### src/rtl/venera_pkg.sv
// Shared constants for the venera fetch path: default geometry and the
// control-request priority encoding used by the program sequencer.
package venera_pkg;

   localparam int unsigned DEFAULT_ADDR_W      = 8;
   localparam int unsigned DEFAULT_PHASES      = 4;
   localparam int unsigned DEFAULT_STACK_DEPTH = 4;

   localparam logic [1:0] CTRL_NONE = 2'd0;
   localparam logic [1:0] CTRL_JUMP = 2'd1;
   localparam logic [1:0] CTRL_CALL = 2'd2;
   localparam logic [1:0] CTRL_RET  = 2'd3;

   // ret beats call beats jump; losers are dropped entirely
   function automatic logic [1:0] ctrl_decode(input logic ret, input logic call,
                                              input logic jump);
      if (ret) begin
         return CTRL_RET;
      end else if (call) begin
         return CTRL_CALL;
      end else if (jump) begin
         return CTRL_JUMP;
      end
      return CTRL_NONE;
   endfunction

endpackage

### src/rtl/program_sequencer_if.sv
// Control/decode side <-> program sequencer bundle; the master is the decode unit,
// the slave is the sequencer driving the instruction-memory read port.
interface program_sequencer_if #(
   parameter int unsigned ADDR_W  = venera_pkg::DEFAULT_ADDR_W,
   parameter int unsigned DEPTH_W = $clog2(venera_pkg::DEFAULT_STACK_DEPTH + 1)
);
   logic              stall;
   logic              jump_valid;
   logic              call_valid;
   logic              ret_valid;
   logic [ADDR_W-1:0] target;
   logic              rd;
   logic [ADDR_W-1:0] address;
   logic [DEPTH_W-1:0] depth;
   logic              stack_ovf;
   logic              stack_unf;

   modport master (
      output stall, jump_valid, call_valid, ret_valid, target,
      input  rd, address, depth, stack_ovf, stack_unf
   );

   modport slave (
      input  stall, jump_valid, call_valid, ret_valid, target,
      output rd, address, depth, stack_ovf, stack_unf
   );
endinterface

### src/rtl/return_stack.sv
// Hardware return-address LIFO; silently ignores push when full and pop when empty.
module return_stack #(
   parameter int unsigned WIDTH = 8,
   parameter int unsigned DEPTH = 4,
   localparam int unsigned DEPTH_W = $clog2(DEPTH + 1),
   localparam int unsigned IDX_W   = (DEPTH > 1) ? $clog2(DEPTH) : 1
) (
   input  logic               i_clk,
   input  logic               i_reset,
   input  logic               i_push,
   input  logic               i_pop,
   input  logic [WIDTH-1:0]   i_data,
   output logic [WIDTH-1:0]   o_top,
   output logic               o_full,
   output logic               o_empty,
   output logic [DEPTH_W-1:0] o_depth
);
   logic [WIDTH-1:0]   mem [DEPTH];
   logic [DEPTH_W-1:0] count_q, count_d;
   logic [DEPTH_W-1:0] top_cnt;
   logic [IDX_W-1:0]   push_idx, top_idx;
   logic               do_push, do_pop;

   assign o_full   = (count_q == DEPTH_W'(DEPTH));
   assign o_empty  = (count_q == '0);
   assign o_depth  = count_q;
   assign top_cnt  = count_q - DEPTH_W'(1);
   assign push_idx = IDX_W'(count_q);
   assign top_idx  = IDX_W'(top_cnt);
   assign o_top    = mem[top_idx];

   assign do_pop  = i_pop & ~o_empty;
   assign do_push = i_push & ~o_full & ~i_pop;

   always_comb begin
      count_d = count_q;
      if (do_pop) begin
         count_d = count_q - DEPTH_W'(1);
      end else if (do_push) begin
         count_d = count_q + DEPTH_W'(1);
      end
   end

   always_ff @(posedge i_clk) begin
      if (i_reset) begin
         count_q <= '0;
      end else begin
         count_q <= count_d;
      end
   end

   // Contents need no reset: nothing is readable until pushed.
   always_ff @(posedge i_clk) begin
      if (do_push && !i_reset) begin
         mem[push_idx] <= i_data;
      end
   end

endmodule

### src/rtl/program_sequencer.sv
// Fetch-address generator: one read strobe every PHASES cycles, with stall,
// jump and call/return through a hardware return stack with sticky error flags.
module program_sequencer
   import venera_pkg::*;
#(
   parameter int unsigned       ADDR_W      = DEFAULT_ADDR_W,
   parameter int unsigned       PHASES      = DEFAULT_PHASES,
   parameter int unsigned       STACK_DEPTH = DEFAULT_STACK_DEPTH,
   parameter logic [ADDR_W-1:0] RESET_PC    = '0,
   localparam int unsigned      PH_W        = (PHASES > 1) ? $clog2(PHASES) : 1
) (
   input logic i_clk,
   input logic i_reset,
   program_sequencer_if.slave bus
);
   logic [PH_W-1:0]   phase_q, phase_d;
   logic [ADDR_W-1:0] pc_q, pc_d;
   logic              ovf_q, ovf_d;
   logic              unf_q, unf_d;
   logic [1:0]        ctrl;
   logic              ctrl_event;
   logic              last_phase;
   logic [ADDR_W-1:0] stack_top;
   logic              stack_full, stack_empty;

   assign ctrl       = ctrl_decode(bus.ret_valid, bus.call_valid, bus.jump_valid);
   assign ctrl_event = (ctrl != CTRL_NONE);
   assign last_phase = (phase_q == PH_W'(PHASES - 1));

   assign bus.rd        = last_phase & ~bus.stall & ~ctrl_event & ~i_reset;
   assign bus.address   = pc_q;
   assign bus.stack_ovf = ovf_q;
   assign bus.stack_unf = unf_q;

   return_stack #(
      .WIDTH (ADDR_W),
      .DEPTH (STACK_DEPTH)
   ) u_stack (
      .i_clk   (i_clk),
      .i_reset (i_reset),
      .i_push  (ctrl == CTRL_CALL),
      .i_pop   (ctrl == CTRL_RET),
      .i_data  (pc_q),
      .o_top   (stack_top),
      .o_full  (stack_full),
      .o_empty (stack_empty),
      .o_depth (bus.depth)
   );

   always_comb begin
      phase_d = phase_q;
      pc_d    = pc_q;
      ovf_d   = ovf_q;
      unf_d   = unf_q;
      unique case (ctrl)
         CTRL_RET: begin
            phase_d = '0;
            if (stack_empty) begin
               unf_d = 1'b1;
            end else begin
               pc_d = stack_top;
            end
         end
         CTRL_CALL: begin
            phase_d = '0;
            pc_d    = bus.target;
            if (stack_full) begin
               ovf_d = 1'b1;
            end
         end
         CTRL_JUMP: begin
            phase_d = '0;
            pc_d    = bus.target;
         end
         CTRL_NONE: begin
            if (!bus.stall) begin
               if (last_phase) begin
                  phase_d = '0;
                  pc_d    = pc_q + ADDR_W'(1);
               end else begin
                  phase_d = phase_q + PH_W'(1);
               end
            end
         end
         default: ;
      endcase
   end

   always_ff @(posedge i_clk) begin
      if (i_reset) begin
         phase_q <= '0;
         pc_q    <= RESET_PC;
         ovf_q   <= 1'b0;
         unf_q   <= 1'b0;
      end else begin
         phase_q <= phase_d;
         pc_q    <= pc_d;
         ovf_q   <= ovf_d;
         unf_q   <= unf_d;
      end
   end

endmodule

### src/flat_wrapper.sv
// flat-port wrapper written by rule: the top's interface ports become plain ports
module program_sequencer_flat import venera_pkg::*;
#(
   parameter int unsigned       ADDR_W      = DEFAULT_ADDR_W,
   parameter int unsigned       PHASES      = DEFAULT_PHASES,
   parameter int unsigned       STACK_DEPTH = DEFAULT_STACK_DEPTH,
   parameter logic [ADDR_W-1:0] RESET_PC    = '0,
   localparam int unsigned      PH_W        = (PHASES > 1) ? $clog2(PHASES) : 1
)
  (i_clk, i_reset, bus_stall, bus_jump_valid, bus_call_valid, bus_ret_valid, bus_target, bus_rd, bus_address, bus_depth, bus_stack_ovf, bus_stack_unf);
  program_sequencer_if #(.ADDR_W(ADDR_W)) bus_i ();
  input logic i_clk;
  input logic i_reset;
  input wire logic [$bits(bus_i.stall)-1:0] bus_stall;
  input wire logic [$bits(bus_i.jump_valid)-1:0] bus_jump_valid;
  input wire logic [$bits(bus_i.call_valid)-1:0] bus_call_valid;
  input wire logic [$bits(bus_i.ret_valid)-1:0] bus_ret_valid;
  input wire logic [$bits(bus_i.target)-1:0] bus_target;
  output wire logic [$bits(bus_i.rd)-1:0] bus_rd;
  output wire logic [$bits(bus_i.address)-1:0] bus_address;
  output wire logic [$bits(bus_i.depth)-1:0] bus_depth;
  output wire logic [$bits(bus_i.stack_ovf)-1:0] bus_stack_ovf;
  output wire logic [$bits(bus_i.stack_unf)-1:0] bus_stack_unf;
  assign bus_i.stall = bus_stall;
  assign bus_i.jump_valid = bus_jump_valid;
  assign bus_i.call_valid = bus_call_valid;
  assign bus_i.ret_valid = bus_ret_valid;
  assign bus_i.target = bus_target;
  assign bus_rd = bus_i.rd;
  assign bus_address = bus_i.address;
  assign bus_depth = bus_i.depth;
  assign bus_stack_ovf = bus_i.stack_ovf;
  assign bus_stack_unf = bus_i.stack_unf;
  program_sequencer #(.ADDR_W(ADDR_W), .PHASES(PHASES), .STACK_DEPTH(STACK_DEPTH), .RESET_PC(RESET_PC)) u_core (.i_clk(i_clk), .i_reset(i_reset), .bus(bus_i));
endmodule
### config.mk
export PLATFORM = ihp-sg13g2
export DESIGN_NAME = program_sequencer_flat
export DESIGN_NICKNAME = d
export VERILOG_FILES = /design/src/rtl/venera_pkg.sv /design/src/rtl/program_sequencer_if.sv /design/src/rtl/return_stack.sv /design/src/rtl/program_sequencer.sv /design/src/flat_wrapper.sv
export SDC_FILE = /design/constraint.sdc
export NUM_CORES = 1
export LEC_CHECK = 0
export BUFFER_PORTS_ARGS = -buffer_cell sg13g2_buf_2
export CAP_MARGIN = 20
export CELL_PAD_IN_SITES_DETAIL_PLACEMENT = 0
export CELL_PAD_IN_SITES_GLOBAL_PLACEMENT = 1
export CORE_UTILIZATION = 48
export DETAILED_ROUTE_END_ITERATION = 7
export HOLD_SLACK_MARGIN = 0.02
export PLACE_DENSITY = 0.9
export SYNTH_ARGS = -nofsm -noshare
export SYNTH_HDL_FRONTEND = slang
export SYNTH_SLANG_ARGS = --single-unit
### constraint.sdc
create_clock -name i_clk -period 1.4 [get_ports i_clk]
set_input_delay 0 -clock i_clk [delete_from_list [all_inputs] [get_ports i_clk]]
set_output_delay 0 -clock i_clk [all_outputs]
set_load 0.02 [all_outputs]
==> results of run 1 <==
## power groups by stage
stage               Clock (mW)  Combinational [mW]  Sequential (mW)
finish                   0.509               0.301             2.02
global route             0.569               0.331             2.03
CTS                      0.524               0.302             2.02
detailed placement           0               0.295             2.04
global placement             0               0.293             2.04
floorplan                    0               0.216             2.03
## critical path, delay by kind of cell
kind,cells,cell delay (ps)
multiplexers,1,240
AND/OR/NAND/NOR,2,450
buffers and inverters,3,580
## metrics by stage
step / utilization (%) / hold WS [ps] / setup slack, ps / power [mW]
3_3_place_gp: 55.84 / 177.3 / 244.6 / 2.334
6_report: 57.71 / 42.66 / 242.2 / 2.830
3_5_place_dp: 55.84 / 178.8 / 268.2 / 2.340
5_1_grt: 57.71 / 49.20 / 135.8 / 2.929
2_1_floorplan: - / 60.73 / 212.6 / 2.250
4_1_cts: 57.71 / 38.13 / 243.3 / 2.846
## layout by cell type (no fill, tap or decap), types with 2 or more instances in the layout
cell type	synthesis	final
a21oi_1	16	16
nor2b_1	5	5
buf_1	9	15
nand2b_1	2	2
dfrbpq_1	47	47
dlygate4sd3_1	0	2
xor2_1	2	2
nor4_1	2	2
nand4_1	3	3
buf_2	3	31
xnor2_1	2	2
o21ai_1	16	16
inv_2	2	2
buf_4	1	10
nor3_1	10	10
nor2_1	10	10
nand3_1	2	2
nor3_2	3	3
a21o_1	2	2
and4_1	2	2
inv_1	6	7
mux4_1	8	8
tiehi	1	47
a22oi_1	5	5
mux2_1	33	33
nand2_1	15	15
## timing repair
item | 4_1_cts | 5_1_grt
resized for setup | 0 | 0
setup buffers | 0 | 0
endpoints found under the hold margin | 3 | 0
hold buffers | 2 | 0
## flip-flops by register name, indices dropped and copies added, names as in the netlist
signal / count
u_core.u_stack.o_depth: 3
u_core.phase_q: 2
u_core.bus.address: 8
u_core.bus.stack_ovf: 1
u_core.bus.stack_unf: 1
u_core.u_stack.mem: 32
## cell type report
| class | count | share of cell area, % |
|---|---|---|
| Tie cell | 47 | 6.548 |
| Clock inverter | 1 | 0.1045 |
| Inverter | 8 | 0.9056 |
| Multi-Input combinational cell | 146 | 36.89 |
| Sequential cell | 47 | 44.20 |
| Clock buffer | 9 | 2.508 |
| Timing Repair Buffer | 50 | 8.847 |
## routing by layer
layer | vias up | share of wire, % | track usage (%)
Metal5 | - | 0.32 | 0
Metal4 | 3 | 4.4 | 0.08267
Metal1 | 964 | - | -
Metal3 | 41 | 45 | 10.03
Metal2 | 851 | 50 | 16.75
## worst max path at each step
stage	from	endpoint	slack [ps]	depth (start not counted)
after floorplan	u_core.u_stack.o_depth[0]	u_core.u_stack.mem[0][5]	210	4
after global placement	u_core.u_stack.o_depth[0]	u_core.bus.address[3]	240	5
after detailed placement	u_core.u_stack.o_depth[0]	u_core.bus.address[4]	270	6
after CTS	i_reset	u_core.u_stack.mem[2][0]	240	6
after global routing	u_core.u_stack.o_depth[0]	u_core.bus.address[1]	140	5
final	i_reset	u_core.u_stack.mem[2][0]	240	6
## logic make-up (layout without fill, tap and decap cells)
| family | after synthesis | count (layout) | synth area share (%) |
|---|---|---|---|
| and+or+nand+nor | 61 | 61 | 12.98 |
| DFF | 47 | 47 | 51.97 |
| muxes | 41 | 41 | 20.39 |
| AOI/OAI and AO/OA | 40 | 40 | 8.678 |
| buffers and inverters | 22 | 68 | 4.505 |
| xor gates and xnor gates | 4 | 4 | 1.310 |
| other | 1 | 47 | 0.1638 |
==> summary.md, run 1 <==
| Metric | Value |
|---|---|
| Outcome | finished, final reports clean |
| Buffers on Ports | 27 |
| Die ar. | 17,180 µm² |
| Post-DP HPWL | 6127 µm |
| Critical Path Fanout Max | 8 |
| Nets | 323 |
| Mapped Area | 4431 µm² |
| Arrival time at the worst endpoint | 1270 ps |
| Inst Count DP | 296 |
| Worst Setup Start Kind | input pin |
| Reg2reg setup slack | 250 ps |
| Antenna violations before repair | 0 |
| Area contributors post-synth | dfrbpq_1, mux2_1, mux4_1 |
| Worst r2r dst | u_core.bus.address[1] |
| Count leader, synth | dfrbpq_1 |
| Internal power | 2.361 mW |
| Critical Path Sink Type | flop |
| Num CTS Buffers | 9 |
| Io pins | 28 |
| Initial Util | 49.09% |
| Clock power frac | 18.0% |
| Die H | 131.1 µm |
| Critical Path Slowest Stage Cell | dlygate4sd3_1 |
| WL Metal2 | 3931 µm |
| Vias | 1,859 |
| Chip width | 131.1 µm |
| Switching power total | 0.4686 mW |
| CTS tree | done |
| # setup viols final | 0 |
| CP Cell Sequence | dlygate4sd3_1 > buf_2 > inv_2 > nand2_2 > nor3_2 > mux2_1 |
| Sw Ratio | 16.56% |
| Pin count of the biggest net entering global routing | 9 |
| Vias in the first global route | 1,938 |
| Final Instance Area | 5209 µm² |
| #FFs+latches synth | 47 |
| Tmin final | 1158 ps |
| Layout cell share with drive strength beyond 1 | 16.23% |
| Most frequently used flop master after synthesis | dfrbpq_1 |
| N_taps | 0 |
| Hold path endpoint | u_core.bus.address[5] |
| Min-Delay Path Class | input pin to flop |
| Max-slew violations | 0 |
| Post-route ant nets | 0 |
| Syn. warnings | 1 |
| First-pass GRT wire length | 12,550 µm |
| Clock transition at path regs | 50 ps |
| Share of the synthesized area in the top cell type | 51.97% |
| Tcrit/Tclk final | 82.70% |
| DP Area | 5040 µm² |
| Clk buf depth | 2 |
| Critical path class | input pin to flop |
| Core area | 9027 µm² |
| Wirelength per Cell | 25.35 µm |
| Skew final | 6.528 ps |
| # rows | 25 |
| Vias per cell | 6.036 |
| Worst-margin pin slew | 374.8 ps |
| Cell taking the most area after synthesis | dfrbpq_1 |
| Reg area | 2302 µm² |
| Post-Layout Cell Count | 308 |
| Power Dens Cells | 543.3 nW/µm² |
| Fmax | 0.8637 GHz |
| Max-fanout violation count | 0 |
| Worst slew margin | 85.05% |
| Wirelength, routed | 7809 µm |
| FF-to-FF path depth | 5 |
| Max Cap Violations | 0 |
| H-tree depth | 3 |
| DRT Pass-1 Iters | 4 |
| Clock Sinks | 47 |
| Syn_area_per_cell | 20.51 µm² |
| CP max stage delay | 360 ps |
| Commonest cells in the netlist | dfrbpq_1, mux2_1, a21oi_1, o21ai_1, nand2_1 |
| Synth cell types | 34 |
| Multi-input gate area | 1921 µm² |
| Layout fillers | 479 |
| Comb power frac | 10.6% |
| Post-Synthesis Cells | 216 |
| Max VDD drop | 2677 µV |
| Global route overflow | 0 |
| Area delta synth->final | 17.57% |
| DR WL Metal4 | 346 µm |
| Hold path startpoint | bus_target[5] |
| Clk Latency, worst-skew pair | 230 ps |
| Metal3 wire len | 3505 µm |
| Drt initial violations | 104 |
| RSZ-0062 raised after global routing | false |
| Root Buffer | buf_4 |
| Required time worst endpoint | 1510 ps |
| DR DRC count | 0 |
| Setup TNS | 0 ps |
| Global-route usage over all layers | 6.495% |
| # diodes | 0 |
| Hold path depth | 5 |
| Leak | 261.6 nW |
| Worst reg2reg path startpoint | u_core.u_stack.o_depth[0] |
| Part of the power in registers | 71.4% |
| Final hold vios | 0 |
| Sequential fraction of the synthesis area | 51.97% |
| Routability cong. | 0.4923 |
(Power assumes the default switching activity.)
==> inputs of run 2 (changes only) <==
==> constraint.sdc (replaced) <==
create_clock -name i_clk -period 1.1 [get_ports i_clk]
set_input_delay 0 -clock i_clk [delete_from_list [all_inputs] [get_ports i_clk]]
set_output_delay 0 -clock i_clk [all_outputs]
set_load 0.02 [all_outputs]
==> summary.md, run 2 (same netlist as run 1, synthesis figures left out) <==
| Metric | Value |
|---|---|
| Outcome | finished, final reports clean |
| Initial Util | 49.09% (unchanged) |
| Clock transition at path regs | 50 ps (about the same) |
| Global-route usage over all layers | 6.966% (+0.47 points) |
| CTS tree | done |
| Reg2reg setup slack | 70 ps (-180 ps) |
| Vias | 1,940 (+4.4%) |
| Final Power | 3.719 mW (+31%) |
| DP Area | 5115 µm² (+1.5%) |
| Worst-margin pin slew | 182.1 ps (-192.7 ps) |
| Util after Layout | 59.28% (+1.6 points) |
| Setup crit start | i_reset |
| Worst reg2reg path startpoint | u_core.u_stack.o_depth[0] |
| Skew final | 8.768 ps (+2.240 ps) |
| Commonest non-fill, non-tap cell in the layout | tiehi |
| First-pass GRT wire length | 13,210 µm (+5.3%) |
| Worst slew margin | 92.74% (+7.7 points) |
| Critical Path Fanout Max | 7 (-1) |
| Min-Delay Path Class | input pin to flop |
| Wirelength, routed | 8300 µm (+6.3%) |
| Die H | 131.1 µm (unchanged) |
| Clock Sinks | 47 (unchanged) |
| Num CTS Buffers | 9 (unchanged) |
| Max VDD drop | 5578 µV (+110%) |
| Critical path class | input pin to flop |
| Tmin final | 1070 ps |
| Worst r2r dst | u_core.bus.address[6] |
| Tcrit/Tclk final | 97.24% |
| # diodes | 0 (unchanged) |
| Max-slew violations | 0 (unchanged) |
| FF-to-FF path depth | 6 (+1) |
| Core area | 9027 µm² (unchanged) |
| Biggest register | u_core.u_stack.mem |
| Antenna violations before repair | 0 (unchanged) |
| Inst Count DP | 307 (+3.7%) |
| Max reg flops | 32 (unchanged) |
| Setup crit end | u_core.u_stack.mem[3][3] |
| Post-Layout Cell Count | 326 (+5.8%) |
| Layout cell share with drive strength beyond 1 | 16.26% (+0.024 points) |
| Chip width | 131.1 µm (unchanged) |
| Final Instance Area | 5351 µm² (+2.7%) |
| Vias in the first global route | 1,979 (+2.1%) |
| Max-fanout violation count | 0 (unchanged) |
| Arrival time at the worst endpoint | 1180 ps (-90 ps) |
| Nets | 335 (+3.7%) |
| N_taps | 0 (unchanged) |
| Leak | 256.5 nW (-2.0%) |
| Io pins | 28 (unchanged) |
| Max Cap Violations | 0 (unchanged) |
| Power Dens Cells | 695.1 nW/µm² (+28%) |
| Clk buf depth | 2 (unchanged) |
| Area delta synth->final | 20.76% |
| Critical Path Sink Type | flop |
| RSZ-0062 raised after global routing | true |
| Post-route ant nets | 0 (unchanged) |
| DR DRC count | 0 (unchanged) |
| Required time worst endpoint | 1210 ps (-300 ps) |
| Die ar. | 17,180 µm² (unchanged) |
| Clk Latency, worst-skew pair | 230 ps (about the same) |
| DRT Pass-1 Iters | 4 (unchanged) |
| Most frequent cells in the layout | tiehi, dfrbpq_1, mux2_1 |
| Post-DP HPWL | 6417 µm (+4.7%) |
| Worst Setup Start Kind | input pin |
| Drt initial violations | 141 (+36%) |
| Fmax | 0.9349 GHz |
| Vias per cell | 5.951 (-1.4%) |
| H-tree depth | 3 (unchanged) |
| Pin count of the biggest net entering global routing | 9 (unchanged) |
| Global route overflow | 0 (unchanged) |
| Root Buffer | buf_4 |
| Routability cong. | 0.4948 (+0.51%) |
| Wirelength per Cell | 25.46 µm (+0.42%) |
| # rows | 25 (unchanged) |
| # setup viols final | 0 (unchanged) |
| Final hold vios | 0 (unchanged) |
| Final hold slack | 48.65 ps (+5.991 ps) |
| Buffers on Ports | 27 (unchanged) |
run 2: cell count changes in the layout (fill, tap and decap cells not counted), sizes merged:
| cell | previous run | this run |
|---|---|---|
| buf | 57 | 75 |
run 2: routing by layer:
layer | vias up | global-route usage [%] | part of all wire (%) | routed length [µm]
Metal1 | 994 | - | - | -
Metal2 | 880 | 18.02 | 51 | 4200
Metal3 | 66 | 10.77 | 44 | 3657
Metal4 | 0 | 0.02756 | 5.3 | 442
Metal5 | - | 0 | 0 | 0
run 2: cell type report:
| type | count | area (µm²) |
|---|---|---|
| multi-input cells | 146 | 1921 |
| clock buffers | 15 | 174.2 |
| flip-flops and latches | 47 | 2304 |
| clock inverters | 1 | 5.443 |
| inverters | 8 | 47.17 |
| fillers | 473 | 3676 |
| repair buffers | 62 | 557.0 |
| tie cells | 47 | 341.1 |
run 2: stage by stage:
stage / setup WS, ps / setup TNS (ps)
3_3_place_gp: 89.49 / 0
4_1_cts: 26.35 / 0
2_1_floorplan: 1.663 / 0
5_1_grt: -14.52 / -64.29
3_5_place_dp: 62.71 / 0
6_report: 30.32 / 0
run 2: report_power, final:
| part | switching [mW] | internal, mW |
|---|---|---|
| registers | 0.0658 | 2.50 |
| clock network | 0.387 | 0.365 |
| logic | 0.198 | 0.201 |
run 2: repair_timing:
action | CTS | global route
endpoints found under the hold margin | 6 | 0
resized for setup | 0 | 3
endpoints found under the setup margin | 0 | 17
setup buffers | 0 | 1
hold buffers | 2 | 0
run 2: critical path: stages:
cell	delay (ps)
dlygate4sd3_1	360
buf_2	110
inv_2	100
nand2_2	70
buf_1	110
nor3_2	110
buf_4	150
mux2_1	170
run 2: worst min path at each step:
| stage | cells after the start | start | to | slack (ps) |
|---|---|---|---|---|
| floorplan | 1 | i_reset | u_core.u_stack.o_depth[2] | 60 |
| global placement | 2 | i_reset | u_core.bus.stack_ovf | 170 |
| detailed placement | 2 | i_reset | u_core.bus.stack_ovf | 170 |
| CTS | 5 | bus_target[5] | u_core.bus.address[5] | 40 |
| global route | 5 | bus_target[5] | u_core.bus.address[5] | 50 |
| finish | 5 | bus_target[5] | u_core.bus.address[5] | 50 |
==> inputs of run 3 (changes only) <==
--- a/config.mk
+++ b/config.mk
@@ -5,11 +5,13 @@
 export SDC_FILE = /design/constraint.sdc
 export NUM_CORES = 1
 export LEC_CHECK = 0
+export ABC_AREA = 1
 export BUFFER_PORTS_ARGS = -buffer_cell sg13g2_buf_2
 export CAP_MARGIN = 20
 export CELL_PAD_IN_SITES_DETAIL_PLACEMENT = 0
 export CELL_PAD_IN_SITES_GLOBAL_PLACEMENT = 1
-export CORE_UTILIZATION = 48
+export CORE_UTILIZATION = 46
+export CTS_CLUSTER_DIAMETER = 40
 export DETAILED_ROUTE_END_ITERATION = 7
 export HOLD_SLACK_MARGIN = 0.02
 export PLACE_DENSITY = 0.9
==> summary.md, run 3 <==
| Metric | Value |
|---|---|
| Outcome | finished, final reports clean |
| Setup TNS | 0 ps (unchanged) |
| Area contributors post-synth | dfrbpq_1, o21ai_1, nand2_1 |
| Wirelength, routed | 8150 µm (-1.8%) |
| Drt initial violations | 163 (+16%) |
| Max-fanout violation count | 0 (unchanged) |
| Worst slew margin | 92.54% (-0.20 points) |
| Clock Sinks | 47 (unchanged) |
| Vias per cell | 5.471 (-8.1%) |
| Worst Setup Start Kind | flop |
| Setup crit start | u_core.u_stack.o_depth[0] |
| Final hold vios | 0 (unchanged) |
| RSZ-0062 raised after global routing | true |
| Pin count of the biggest net entering global routing | 9 (unchanged) |
| Global-route usage over all layers | 6.705% (-0.26 points) |
| Post-Synthesis Cells | 277 (+28%) |
| Routability cong. | 0.4731 (-4.4%) |
| Num CTS Buffers | 9 (unchanged) |
| Syn_area_per_cell | 15.59 µm² (-24%) |
| Initial Util | 47.36% (-1.7 points) |
| Wirelength per Cell | 21.34 µm (-16%) |
| Worst reg2reg path startpoint | u_core.u_stack.o_depth[0] |
| Vias | 2,090 (+7.7%) |
| # setup viols final | 0 (unchanged) |
| Clock transition at path regs | 50 ps (about the same) |
| Clk Latency, worst-skew pair | 230 ps (about the same) |
| Mapped Area | 4318 µm² (-2.5%) |
| # diodes | 0 (unchanged) |
| Share of the synthesized area in the top cell type | 53.32% (+1.4 points) |
| H-tree depth | 3 (unchanged) |
| Worst r2r dst | u_core.bus.address[1] |
| Required time worst endpoint | 1210 ps (about the same) |
| FF-to-FF path depth | 5 (-1) |
| Sequential fraction of the synthesis area | 53.32% (+1.4 points) |
| Tcrit/Tclk final | 93.20% (-4.0 points) |
| Critical path buffers and inverters | 1 (-4) |
| WP depth | 5 (-3) |
| DR DRC count | 0 (unchanged) |
| Antenna violations before repair | 0 (unchanged) |
| Skew final | 3.181 ps (-5.588 ps) |
| Vias in the first global route | 2,100 (+6.1%) |
| Die ar. | 17,400 µm² (+1.2%) |
| Synth cell types | 28 (-18%) |
| Final hold slack | 32.29 ps (-16.36 ps) |
| Buffers on Ports | 27 (unchanged) |
| Most frequent cells in the layout | o21ai_1, nand2_1, tiehi |
| Arrival time at the worst endpoint | 1130 ps (-50 ps) |
| # rows | 25 (unchanged) |
| Io pins | 28 (unchanged) |
| Layout fillers | 539 (+14%) |
| First-pass GRT wire length | 12,930 µm (-2.1%) |
| CP Cell Sequence | nand2_1 > inv_1 > a22oi_1 > a21o_1 > a21oi_1 |
| N_taps | 0 (unchanged) |
| CP max stage delay | 230 ps (-130 ps) |
| Critical Path Fanout Max | 7 (unchanged) |
| Commonest cells in the netlist | nand2_1, o21ai_1, dfrbpq_1, inv_1, nor2b_1 |
| Cell taking the most area after synthesis | dfrbpq_1 |
| Setup ws final | 74.85 ps (+44.54 ps) |
| Commonest non-fill, non-tap cell in the layout | o21ai_1 |
| Die H | 131.9 µm (+0.62%) |
| CP delay by family, top | compound AO/OA/AOI/OAI gates |
| CTS tree | done |
| Critical path class | flop to flop |
| Chip width | 131.9 µm (+0.62%) |
| Reg2reg setup slack | 70 ps (about the same) |
| Reg area | 2306 µm² (about the same) |
| Nets | 397 (+19%) |
| Max Cap Violations | 0 (unchanged) |
| Post-DP HPWL | 6476 µm (+0.91%) |
| Max reg flops | 32 (unchanged) |
| Most frequently used flop master after synthesis | dfrbpq_1 |
| Tmin final | 1025 ps (-44.54 ps) |
| Setup WS pre-CTS | 34.44 ps (-28.27 ps) |
| DRT Pass-1 Iters | 4 (unchanged) |
| Leak | 259.5 nW (+1.2%) |
| Critical Path Sink Type | flop |
| Post-route ant nets | 0 (unchanged) |
| DR WL Metal4 | 189 µm (-57%) |
| Power Dens Cells | 730.2 nW/µm² (+5.0%) |
| Setup crit end | u_core.bus.address[1] |
| Syn. warnings | 1 (unchanged) |
| Util after Layout | 57.05% (-2.2 points) |
| Clk buf depth | 2 (unchanged) |
| Global route overflow | 0 (unchanged) |
| WL Metal2 | 4482 µm (+6.7%) |
| Critical Path Slowest Stage Cell | dfrbpq_2 |
| Metal3 wire len | 3478 µm (-4.9%) |
| Worst-margin pin slew | 187.2 ps (+5.072 ps) |
| Biggest register | u_core.u_stack.mem |
| Area delta synth->final | 20.46% |
| Layout cell share with drive strength beyond 1 | 17.28% (+1.0 points) |
| Max VDD drop | 5048 µV (-9.5%) |
| Multi-input gate area | 1747 µm² (-9.1%) |
| Min-Delay Path Class | input pin to flop |
| Fmax | 0.9755 GHz (+4.3%) |
| Max-slew violations | 0 (unchanged) |
| Root Buffer | buf_4 |
| #FFs+latches synth | 47 (unchanged) |
| Core area | 9117 µm² (+1.0%) |
==> run 3: area by class of cell <==
type | count | area share, %
Timing Repair Buffer | 57 | 10.08
Inverter | 25 | 2.825
Tie cell | 47 | 6.557
Sequential cell | 47 | 44.33
Clock buffer | 9 | 2.511
Clock inverter | 1 | 0.1046
Multi-Input combinational cell | 196 | 33.59
==> run 3: worst min-delay path, delay by kind of cell <==
kind,cells,cell delay (ps)
buffers and inverters,1,90
and+or+nand+nor,1,80
AOI/OAI and AO/OA,1,60
==> run 3: layer usage <==
| metal | part of all wire [%] | up-vias | global-route usage (%) |
|---|---|---|---|
| Metal1 | - | 1131 | - |
| Metal2 | 55 | 924 | 17.65 |
| Metal3 | 43 | 35 | 10.12 |
| Metal4 | 2.3 | 0 | 0 |
| Metal5 | 0 | - | 0 |
==> run 3: timing repair <==
action,in CTS,in global routing
hold buffers,4,0
endpoints found under the hold margin,5,0
setup buffers,0,4
gates resized for setup,0,7
endpoints found under the setup margin,0,40
==> run 3: kinds of logic after synthesis <==
logic type      after synthesis  synth area share [%]
compound gates               79                 17.31
flops                        47                 53.32
buf+inv                      33                 6.219
simple gates                116                 22.65
other cells                   1                0.1681
xor+xnor                      1                0.3362
==> run 3: power breakdown <==
| part | internal [mW] | switching (mW) | total [mW] |
|---|---|---|---|
| clock | 0.303 | 0.361 | 0.664 |
| combinational | 0.192 | 0.277 | 0.469 |
| sequential | 2.58 | 0.0862 | 2.66 |
==> run 3: worst min path at each step <==
stage	from	end	slack [ps]	depth (start not counted)
2_1_floorplan	i_reset	u_core.bus.stack_ovf	50	1
3_3_place_gp	i_reset	u_core.u_stack.o_depth[1]	180	2
3_5_place_dp	i_reset	u_core.u_stack.o_depth[1]	170	2
4_1_cts	bus_ret_valid	u_core.bus.stack_unf	30	3
5_1_grt	bus_ret_valid	u_core.bus.stack_unf	20	3
6_report	bus_ret_valid	u_core.bus.stack_unf	30	3
==> run 3: per-stage QoR <==
step | power, mW | std cells | cell area (µm²)
2_1_floorplan | 2.993 | 323 | 4652
3_3_place_gp | 3.126 | 364 | 4952
3_5_place_dp | 3.143 | 364 | 4952
4_1_cts | 3.812 | 378 | 5153
5_1_grt | 3.958 | 382 | 5202
6_report | 3.798 | 382 | 5202
